File: src/rtl/adder_share_arbiter.sv
`default_nettype none
// ============================================================================
// Module   : adder_share_arbiter
// Purpose  : Round-robin sharing of one external adder among four requesters.
// Revision : 1.0 - initial release
// ============================================================================
module adder_share_arbiter #(
  parameter int WIDTH   = 8,
  parameter int ADD_LAT = 1
) (
  input  logic               clk,
  input  logic               rst,
  input  logic [3:0]         req,
  input  logic [4*WIDTH-1:0] a_in,
  input  logic [4*WIDTH-1:0] b_in,
  input  logic [3:0]         cin_in,
  output logic [3:0]         grant,
  output logic [3:0]         done,
  output logic [WIDTH-1:0]   sum_out,
  output logic               cout_out,
  output logic               busy,
  output logic [WIDTH-1:0]   add_a,
  output logic [WIDTH-1:0]   add_b,
  output logic               add_cin,
  input  logic [WIDTH-1:0]   add_sum,
  input  logic               add_cout
);

  localparam int            CW    = (ADD_LAT > 0) ? $clog2(ADD_LAT + 1) : 1;
  localparam logic [CW-1:0] c_lat = CW'(ADD_LAT);

  typedef enum logic [0:0] {
    IDLE = 1'b0,
    WAIT = 1'b1
  } state_t;

  state_t           r_state, w_state;
  logic [1:0]       r_ptr, w_ptr;
  logic [1:0]       r_idx, w_idx;
  logic [CW-1:0]    r_cnt, w_cnt;
  logic [3:0]       w_grant, w_done;
  logic [WIDTH-1:0] w_a, w_b, w_sum;
  logic             w_cin, w_cout;
  logic [3:0]       w_rot;
  logic [1:0]       w_off, w_pick;
  logic             w_found;

  // Rotate requests so bit 0 is the pointer position; lowest set bit wins.
  assign w_rot = 4'({req, req} >> r_ptr);

  always_comb begin
    w_off = 2'd0;
    for (int i = 3; i >= 0; i--) begin
      if (w_rot[i]) w_off = 2'(i);
    end
    w_found = |req;
    w_pick  = r_ptr + w_off;
  end

  always_comb begin
    w_state = r_state;
    w_ptr   = r_ptr;
    w_idx   = r_idx;
    w_cnt   = r_cnt;
    w_grant = 4'b0000;
    w_done  = 4'b0000;
    w_a     = add_a;
    w_b     = add_b;
    w_cin   = add_cin;
    w_sum   = sum_out;
    w_cout  = cout_out;
    case (r_state)
      IDLE: begin
        if (w_found) begin
          w_a     = a_in[w_pick*WIDTH +: WIDTH];
          w_b     = b_in[w_pick*WIDTH +: WIDTH];
          w_cin   = cin_in[w_pick];
          w_grant = 4'b0001 << w_pick;
          w_idx   = w_pick;
          w_cnt   = c_lat;
          w_state = WAIT;
        end
      end
      WAIT: begin
        if (r_cnt != '0) begin
          w_cnt = r_cnt - 1'b1;
        end else begin
          w_sum   = add_sum;
          w_cout  = add_cout;
          w_done  = 4'b0001 << r_idx;
          w_ptr   = r_idx + 2'd1;
          w_state = IDLE;
        end
      end
      default: w_state = IDLE;
    endcase
  end

  always_ff @(posedge clk or posedge rst) begin
    if (rst) begin
      r_state  <= IDLE;
      r_ptr    <= 2'd0;
      r_idx    <= 2'd0;
      r_cnt    <= '0;
      grant    <= 4'b0000;
      done     <= 4'b0000;
      sum_out  <= '0;
      cout_out <= 1'b0;
      add_a    <= '0;
      add_b    <= '0;
      add_cin  <= 1'b0;
    end else begin
      r_state  <= w_state;
      r_ptr    <= w_ptr;
      r_idx    <= w_idx;
      r_cnt    <= w_cnt;
      grant    <= w_grant;
      done     <= w_done;
      sum_out  <= w_sum;
      cout_out <= w_cout;
      add_a    <= w_a;
      add_b    <= w_b;
      add_cin  <= w_cin;
    end
  end

  assign busy = (r_state != IDLE);

endmodule
`default_nettype wire

File: config.mk
export PLATFORM = ihp-sg13g2
export DESIGN_NAME = adder_share_arbiter
export DESIGN_NICKNAME = d
export VERILOG_FILES = /design/src/rtl/adder_share_arbiter.sv
export SDC_FILE = /design/constraint.sdc
export NUM_CORES = 1
export LEC_CHECK = 0
export ABC_AREA = 0
export BUFFER_PORTS_ARGS = -buffer_cell sg13g2_buf_2
export CORE_UTILIZATION = 51
export CTS_BUF_LIST = sg13g2_buf_8
export DETAILED_ROUTE_END_ITERATION = 7
export GPL_TIMING_DRIVEN = 0
export HOLD_SLACK_MARGIN = 0.15
export PLACE_DENSITY = 0.84
export SLEW_MARGIN = 20
export SYNTH_ARGS = -nofsm -noshare
export SYNTH_HDL_FRONTEND = slang
export SYNTH_SLANG_ARGS = --single-unit
File: constraint.sdc
create_clock -name clk -period 1.2 [get_ports clk]
set_input_delay 0.06 -clock clk [delete_from_list [all_inputs] [get_ports clk]]
set_output_delay 0.06 -clock clk [all_outputs]
set_load 0.05 [all_outputs]
Word-level counts from Yosys, hierarchy flattened
Cells that the tools add are included.
- add/sub/neg operators: 3
- order comparisons: 1
- eq/ne operators: 1
- shifts and indexed selects: 5
- muxes and demuxes: 16
- bitwise logic cells: 2
- reductions and logical operators: 3
- operators by type and width (cell ; number):
    indexed part select 32 x 6 -> 8 bit ; 2
    2-to-1 mux 4 bit ; 4
    2-to-1 mux 2 bit ; 4
    left shift 1 x 2 -> 4 bit (first input constant) ; 2
    >> shifter 8 x 2 -> 4 bit ; 1
    2-to-1 mux 1 bit ; 5
    case mux 1 bit (2 select lines) ; 2
    AND reduction 2 bit ; 2
    OR reduction 4 bit ; 1
    less-than comparator 2 x 3 -> 1 bit (second input constant) ; 1
    adder 2 x 1 -> 2 bit (second input constant) ; 1
    adder 2 bit ; 1
    binary-select mux 1 bit (select 2 bit) ; 1
    inequality test 2 bit (second input constant) ; 1
    NOT 1 bit ; 2
    subtractor 1 bit (second input constant) ; 1
- register bits: 40
- output and inout port bits: 35
- word-level logic and storage cells: 42

Logic depth before layout (Yosys ltp)
Gate-level depths: netlist of the first run.
- depth after elaboration: 9
- mapped depth: 8

Worst setup path after synthesis of the first run
No wires, ideal clock.
- path kind: reg2reg
- start point: register r_state (netlist: busy)
- end point: register cout_out
- arrival time: 984 ps
- required time: 1077 ps
- path slack: 93 ps
- stages on the path, launching flop included: 5
- path buffers: 1
- clock period less this slack: 1107 ps
- cell sequence: dfrbpq_1 inv_1 nor2_1 buf_1 mux2_1
- longest elaborated chain between the ends: 1
- ends and longest elaborated chain (what ; line ; source):
    from (decl) ; 37 ; state_t r_state, w_state;
    from (signal assigned) ; 113 ; r_state <= w_state;
    AND reduction 2 bit (no source line) ; n/a ;
    to (signal assigned) ; 120 ; cout_out <= w_cout;
    to (decl) ; 20 ; output logic cout_out,
No other way between the ends.
A chain may end at the register's enable or synchronous reset.

Worst setup path in the final report of the first run
- start point: register r_ptr[1]
- end point: register add_a[6]
- longest elaborated chain between the ends: 7
- ends and longest elaborated chain (what ; line ; source):
    from (decl) ; 38 ; logic [1:0] r_ptr, w_ptr;
    from (signal assigned) ; 114 ; r_ptr <= w_ptr;
    >> shifter 8 x 2 -> 4 bit ; 49 ; assign w_rot = 4'({req, req} >> r_ptr);
    2-to-1 mux 2 bit (4 in series) ; 54 ; if (w_rot[i]) w_off = 2'(i);
    adder 2 bit * ; 57 ; w_pick = r_ptr + w_off;
    indexed part select 32 x 6 -> 8 bit * ; 75 ; w_a = a_in[w_pick*WIDTH +: WIDTH];
    to (signal assigned) ; 121 ; add_a <= w_a;
    to (decl) ; 22 ; output logic [WIDTH-1:0] add_a,
Mark *: on every way between the ends. The rest lies on a longest branch, timed or not.

==> results.cfg, run 1 <==
[status]
status = complete, but fails checks
violations = negative setup slack

[floorplanning]
die_area_um2 = 16800
die_h_um = 130
design.core.area_um2 = 8530
die_w_um = 130
ios = 118
rows = 24
n_tap_cell = 0
start_util_pct = 53.4

[worst_setup_path]
crit_chain = or3_1, and4_1, buf_8, buf_16, buf_16, buf_8, o21ai_1, a21oi_2, or3_1
endpoint_kind = register
critPathKind = reg -> reg
cp-startpoint = r_ptr[1]
cp_slowest_cell = dfrbpq_2
cp.arrival_ns = 1.32
required_ns = 1.26
worst-path-buf-inv = 4
reg2reg_from = r_ptr[1]
crit_family = simple AND/OR/NAND/NOR gates
max_stage_delay_ns = 0.20
r2r_setup_slack_ns = -0.06
start_kind = register
critPathMaxFanout = 7

[synth]
synthFlopType = dfrbpq_1
syn_inst = 271
synth_warnings = 1
synth_area_per_cell_um2 = 16.8
synth_area_um2 = 4560
synth_fp_nets = 354
synth.distinct_cells = 30
synth_seq_area_share_pct = 43.0
synth-seq-cells = 40

[detailed_routing]
first_iter_violations = 300
viasPerCell = 6.38
drc = 0
drt-pass1-iter-count = 4
wl_per_cell_um = 30.9
wl_mm = 14.3
ant_nets = 0
wl_metal3_mm = 6.09
wl_metal2_mm = 7.28
num_vias = 2955
metal4_length_um = 928

[cts]
clkLatencyLatePin_ns = 0.17
tritoncts = built
ctsRootBufferMaster = buf_8
cts_made_buffers = 9
clk_pin_slew_ns = 0.03
clock-sinks = 40
htreeDepth = 3
cts_buffer_depth = 2

[global_routing]
grt-ovfl-total = 0
grt_pass1_wl_mm = 20.3
antenna_found_initial = 0
grtUsageTotal_pct = 11.3
grt_max_degree = 9
first_global_vias = 2959

[final_layout]
multiInputGateArea_um2 = 2160
area_growth_syn_to_layout_pct = 51.7
layout_common_cells = 132 x buf_2, 43 x o21ai_1, 38 x dfrbpq_1
drive_gt1_share_pct = 44.1
n_fill_cell = 307
antennaDiodeCount = 0
register_area_um2 = 1960
nets = 548
final_common_cell = buf_2

[sta]
worstMarginPinSlew_ns = 0.275
drv_fanout = 0
period_needed_ns = 1.26
worst_slack_ns = -0.0637
finalSetupViolCount = 17
maxSlewViolCount = 0
min_period_over_period_pct = 105
clock.fmax_mhz = 791
final_hold_viol_count = 0
fin_setup_tns_ns = -0.341
slew_headroom_pct = 89.0
finalClockSkew_ns = 0.00571
rsz0062_at_grt = yes

[placed_design]
dp_slack_ns = -0.364
numPortBuffers = 116
finalWeightedCongestion = 0.593
dp_hpwl_mm = 10.1

[worst_hold_path]
hold_class = in -> reg
hold_start = b_in[30]

[pwr]
power.share.combinational_pct = 53.0
clkPwrFrac_pct = 11.2
switching_share_pct = 36.2
pwr-share-seq_pct = 35.8
power_switching_mw = 2.94
power.internal_mw = 5.17
ir_drop_mv = 10.2
cellPowerDensity_nw_per_um2 = 1170
leakagePower_nw = 181

[flow_run]
drv_cap = 0
[metrics by stage]
stage | util, % | cells | total power, mW | hold slack (ns) | cell area [um2]
5_1_grt | 81.0 | 463 | 8.46 | 0.184 | 6910
2_1_floorplan | - | 271 | 5.34 | 0.189 | 4560
4_1_cts | 78.2 | 458 | 7.76 | 0.173 | 6680
6_report | 81.0 | 463 | 8.10 | 0.188 | 6910
3_5_place_dp | 68.3 | 417 | 6.40 | 0.259 | 5830
3_3_place_gp | 65.7 | 387 | 6.19 | 0.255 | 5610
[power groups by stage]
stage	sequential, mW	clock, mW	combinational, mW
detailed placement	2.89	0	3.51
floorplan	3.70	0	1.64
global placement	2.88	0	3.31
finish	2.90	0.910	4.29
CTS	2.88	0.911	3.96
global route	2.95	0.961	4.55
[final timing paths]
check                                   to  cells after the start
worst max-delay path              add_a[6]                      9
worst min-delay path              add_b[6]                      4
worst max register to register    add_a[6]                      9
worst min register to register       r_cnt                      1
max in group asynchronous         r_ptr[0]                      5
min in group asynchronous       sum_out[7]                      3
[state kept, by name, indices dropped and copies added, names as in the netlist, 2 cells and up]
name	flops
r_idx	2
grant	4
add_a	8
r_ptr	2
sum_out	8
add_b	8
done	4
[worst min-delay path, cell delays in order]
cell     delay [ns]
buf_2          0.05
o21ai_1        0.04
a21oi_1        0.07
or3_1          0.08
[kinds of logic after synthesis]
group	Yosys count	share of synthesized area [%]
AOI/OAI and AO/OA	84	19.1
xor gates and xnor gates	1	0.318
buffers and inverters	33	11.7
DFF	40	43.0
muxes	9	3.58
and+or+nand+nor	104	22.3
[cell type report]
type / instances / area share (%)
buffer: 26 / 7.58
clock buffer: 9 / 3.07
inverter: 7 / 0.551
multi-input combinational: 198 / 31.3
sequential: 40 / 28.4
timing repair buffer: 183 / 29.2
[synth_stat cells, types with 2 or more instances]
cell type,instances,area (um2)
nand4_1,2,21.8
nor3_1,3,27.2
a21o_1,3,38.1
mux2_1,9,163
buf_2,8,72.6
nand3_1,37,336
a21oi_1,19,172
buf_8,9,212
nand2_1,5,36.3
nor2b_1,3,27.2
and2_1,17,154
nor2_1,8,58.1
buf_4,4,58.1
buf_1,2,14.5
o21ai_1,43,390
a221oi_1,17,247
dfrbpq_1,40,1960
nand2b_1,5,45.4
buf_16,3,136
inv_1,7,38.1
or3_1,18,229
[layer usage]
layer	GRT usage (%)	vias up	share of wire [%]
Metal1	-	1415	-
Metal2	28.3	1372	51
Metal3	17.3	165	43
Metal4	0.915	3	6.5
Metal5	0	-	0.17
[timing repair]
item                                   CTS  global route
setup buffers                           24             6
gates cloned                             0             0
setup endpoints to repair               25            28
gates resized for setup                 60            28
pin swaps                               23            15
hold buffers                             9             0
endpoints found under the hold margin    9             0
No activity file was read; power rests on OpenSTA's default activity.
==> run 2, diff against run 1 <==
BUFFER_PORTS_ARGS = default   (was -buffer_cell sg13g2_buf_2)
CORE_UTILIZATION = 60   (was 51)
DONT_BUFFER_PORTS = 1   (was default)
PLACE_DENSITY = 0.78   (was 0.84)
==> run 2 against run 1 <==
Effect of this change: the run still ends with negative setup slack unresolved; worst setup slack worse by 0.12 ns; sequential share of layout area up 1.0 points; critical path depth down 1; worst hold slack worse by 0.022 ns; combinational power down 24%; clock-buffer cell count unchanged; total power down 1.1%; die area down 11%; fmax down 8.7%; sequential cell count unchanged; via count up 3.0%; largest power group is now sequential cells.
==> results.cfg, run 2 (synthesis results as in run 1) <==
[floorplanning]
n_tap_cell = 0
design.core.area_um2 = 7220
start_util_pct = 63.1
die_h_um = 122
ios = 118
die_area_um2 = 14900
die_w_um = 122
rows = 22

[final_layout]
antennaDiodeCount = 0
area_growth_syn_to_layout_pct = 46.7
drive_gt1_share_pct = 22.8
layout_common_cells = 60 x dlygate4sd3_1, 43 x o21ai_1, 37 x nand3_1, 37 x dfrbpq_1, 35 x buf_1
final_cell_area_um2 = 6690
reg_top3 = add_a: 8 flops, add_b: 8 flops, sum_out: 8 flops
nets = 489
final_common_cell = dlygate4sd3_1

[placed_design]
numPortBuffers = 0
placed_area_um2 = 4780
dp_slack_ns = -0.353
dp_hpwl_mm = 8.99
finalWeightedCongestion = 0.585

[cts]
cts_made_buffers = 9
clkLatencyLatePin_ns = 0.17
clk_pin_slew_ns = 0.03
clock-sinks = 40
cts_buffer_depth = 2
htreeDepth = 3
ctsRootBufferMaster = buf_8
tritoncts = built

[global_routing]
grt_pass1_wl_mm = 20.7
first_global_vias = 2727
grtUsageTotal_pct = 13.1
grt-ovfl-total = 0
grt_max_degree = 9
antenna_found_initial = 0

[worst_setup_path]
start_kind = register
endpoint_kind = register
required_ns = 1.25
critPathMaxFanout = 8
cp.arrival_ns = 1.43
critPathKind = reg -> reg

[detailed_routing]
drt-pass1-iter-count = 4
wl_mm = 16.2
ant_nets = 0
num_vias = 3044
wl_metal2_mm = 7.65
drc = 0
viasPerCell = 7.53
first_iter_violations = 249
wl_metal3_mm = 6.58
wl_per_cell_um = 40.0
metal4_length_mm = 1.96

[status]
status = complete, but fails checks
violations = negative setup slack

[sta]
period_needed_ns = 1.38
finalClockSkew_ns = 0.00381
final_hold_viol_count = 0
worstMarginPinSlew_ns = 0.263
slew_headroom_pct = 89.5
clock.fmax_mhz = 723
worst_slack_ns = -0.183
finalSetupViolCount = 23
drv_fanout = 0
min_period_over_period_pct = 115
maxSlewViolCount = 0
rsz0062_at_grt = yes

[pwr]
leakagePower_nw = 125
ir_drop_mv = 12.7
cellPowerDensity_nw_per_um2 = 1200

[flow_run]
drv_cap = 0

[worst_hold_path]
hold_class = in -> reg
## run 2: cell count changes in the layout (fill, tap and decap cells not counted), moves of 2 or more
cell           delta
dlygate4sd3_1    +51
buf_2           -115
buf_4             +2
buf_1             +7
buf_8             -3
## run 2: worst max-delay path: stages, from the launching register on
cell      delay (ns)
dfrbpq_2        0.21
or3_1           0.18
nand4_1         0.10
buf_8           0.11
buf_8           0.07
buf_8           0.07
nand3_1         0.12
a221oi_1        0.25
or3_1           0.14
## run 2: what timing repair did
item,in CTS,in global routing
pin swaps,43,32
hold endpoints to repair,29,0
hold buffers,60,0
setup buffers,23,19
endpoints found under the setup margin,31,30
gates resized for setup,66,33
## run 2: where the power goes
part,switching [mW],internal [mW]
clock,0.373,0.551
combinational,1.51,1.74
sequential,1.16,2.68
## run 2: per-stage QoR
stage          hold slack [ns]  util, %  cells  total power, mW  TNS, ns
2_1_floorplan            0.189        -    271             5.34        0
3_3_place_gp             0.190     63.1    271             5.76    -1.37
3_5_place_dp             0.195     66.2    302             5.95    -7.89
4_1_cts                  0.150     88.7    390             7.41   -0.589
5_1_grt                  0.171     92.5    404             8.30    -3.77
6_report                 0.167     92.5    404             8.02    -2.35
## run 2: final timing paths
path / start / endpoint / slack [ns] / cells after the start
min in group asynchronous: rst / add_a[4] / 0.33 / 2
worst max-delay path: r_ptr[1] / add_cin / -0.18 / 8
worst min register to register: r_idx[0] / done[2] / 0.35 / 1
worst max register to register: r_ptr[1] / add_cin / -0.18 / 8
max in group asynchronous: rst / cout_out / 0.40 / 4
worst min-delay path: b_in[1] / add_b[1] / 0.17 / 3
## run 2: cell type report
cell class	count	area, um2
buffer	23	425
multi-input combinational	198	2180
fill	146	539
timing repair buffer	127	1870
sequential	40	1970
clock buffer	9	212
inverter	7	38.1
## run 2: metal layers
layer   global-route usage, %  vias up
Metal2                   34.0     1464
Metal3                   18.7      284
Metal5                      0        -
Metal1                      -     1294
Metal4                   1.60        2
==> run 3, diff against run 2 <==
GPL_ROUTABILITY_DRIVEN = 1   (was default)
REMOVE_ABC_BUFFERS = 1   (was default)
==> run 3 against run 2 <==
Effect of this change: the flow still finishes with violations (negative setup slack); fmax up 9.3%; via count shrank 5.5%; worst hold slack about the same; non-clock buffer count down 10; critical path depth decreased by 1; register-to-register slack improved by 0.12 ns; clock skew shrank 0.00056 ns; worst setup slack better by 0.12 ns; global-route usage shrank 0.67 points; critical endpoint is now add_a[6]; largest cell class is now multi-input combinational cells.
==> results.cfg, run 3 (synthesis results as in run 1) <==
[final_layout]
nets = 479
antennaDiodeCount = 0
reg_top3 = add_a: 8 flops, add_b: 8 flops, sum_out: 8 flops
drive_gt1_share_pct = 12.9
final_common_cell = dlygate4sd3_1
layout_common_cells = 74 x dlygate4sd3_1, 43 x o21ai_1, 37 x nand3_1, 37 x dfrbpq_1, 34 x buf_1
area_growth_syn_to_layout_pct = 38.1
final_util_pct = 87.1

[sta]
slew_headroom_pct = 89.6
finalSetupViolCount = 8
maxSlewViolCount = 0
rsz0062_at_grt = yes
finalClockSkew_ns = 0.00325
worstMarginPinSlew_ns = 0.260
clock.fmax_mhz = 790
final_hold_viol_count = 0
drv_fanout = 0
min_period_over_period_pct = 106
worst_slack_ns = -0.0661
period_needed_ns = 1.27

[worst_setup_path]
critPathKind = reg -> reg
r2r_setup_slack_ns = -0.07
endpoint_kind = register
crit_chain = inv_1, a21oi_2, buf_2, buf_4, o21ai_1, a221oi_1, or3_1
cp_slowest_cell = dfrbpq_2
cp-endpoint = add_a[6]
r2r_cells = 7
cp-startpoint = r_ptr[1]
required_ns = 1.25
cp.arrival_ns = 1.32
start_kind = register
critPathMaxFanout = 8
max_stage_delay_ns = 0.22
reg2reg_from = r_ptr[1]
r2r-end = add_a[6]

[detailed_routing]
ant_nets = 0
first_iter_violations = 252
drc = 0
drt-pass1-iter-count = 4
num_vias = 2878
viasPerCell = 7.30
wl_mm = 14.4
wl_per_cell_um = 36.4

[worst_hold_path]
hold_class = in -> reg

[global_routing]
antenna_found_initial = 0
grt-ovfl-total = 0
grt_pass1_wl_mm = 19.9
grtUsageTotal_pct = 12.4
first_global_vias = 2686
grt_max_degree = 9

[floorplanning]
die_w_um = 122
die_area_um2 = 14900
n_tap_cell = 0
ios = 118
rows = 22
design.core.area_um2 = 7220
start_util_pct = 63.1
die_h_um = 122

[placed_design]
finalWeightedCongestion = 0.560
dp_hpwl_mm = 8.46
numPortBuffers = 0

[cts]
tritoncts = built
htreeDepth = 3
cts_made_buffers = 9
clock-sinks = 40
cts_buffer_depth = 2
clkLatencyLatePin_ns = 0.17
clk_pin_slew_ns = 0.03
ctsRootBufferMaster = buf_8

[pwr]
leakagePower_nw = 132
ir_drop_mv = 16.4
fin_total_pwr_mw = 7.25
cellPowerDensity_nw_per_um2 = 1150

[flow_run]
drv_cap = 0

[status]
violations = negative setup slack
status = complete, but fails checks
[run 3: cell type report]
type                            instances  area (um2)
Multi-Input combinational cell        198        2080
Timing Repair Buffer                  140        2000
Sequential cell                        40        1970
Fill cell                             209         929
Clock buffer                            9         212
Inverter                                7        38.1
[run 3: worst min path at each step]
| stage | start | endpoint | slack (ns) | depth (start not counted) |
|---|---|---|---|---|
| floorplan | add_cout | cout_out | 0.19 | 1 |
| global placement | add_sum[0] | sum_out[0] | 0.19 | 1 |
| detailed placement | add_sum[0] | sum_out[0] | 0.19 | 1 |
| CTS | b_in[1] | add_b[1] | 0.15 | 3 |
| global route | a_in[15] | add_a[7] | 0.17 | 3 |
| finish | a_in[15] | add_a[7] | 0.17 | 3 |
[run 3: worst max-delay path: cells and delay by family (launching register included)]
family / cells / cell delay (ns)
flip-flops: 1 / 0.22
AO/OA/AOI/OAI: 3 / 0.39
buffers and inverters: 3 / 0.42
AND/OR/NAND/NOR: 1 / 0.12
[run 3: per-stage QoR]
step,hold WS [ns],cell area [um2],worst slack [ns],std cells,setup TNS [ns]
final,0.167,6300,-0.0661,394,-0.191
after global routing,0.166,6300,-0.146,394,-1.31
after CTS,0.151,5930,-0.0176,379,-0.128
after detailed placement,0.193,4410,-0.243,292,-3.84
after global placement,0.193,4060,-1.66,245,-35.28
after floorplan,0.189,4060,-0.627,245,-12.13
[run 3: metal layers]
| layer | vias to the layer above | wire [um] | track usage [%] |
|---|---|---|---|
| Metal1 | 1276 | - | - |
| Metal3 | 256 | 6270 | 19.1 |
| Metal5 | - | 8 | 0 |
| Metal4 | 4 | 1470 | 0.192 |
| Metal2 | 1342 | 6620 | 31.8 |
[run 3: what timing repair did]
item                                   CTS  global route
endpoints found under the hold margin   31             0
pin swaps                                2            29
hold buffers                            74             0
resized for setup                       32            38
setup endpoints to repair               21            17
setup buffers                            4            20
[run 3: power breakdown]
group          internal [mW]  switching [mW]  total, mW
sequential              2.69            1.14       3.82
clock                  0.550           0.341      0.891
combinational           1.30            1.24       2.54
total                   4.54            2.72       7.25
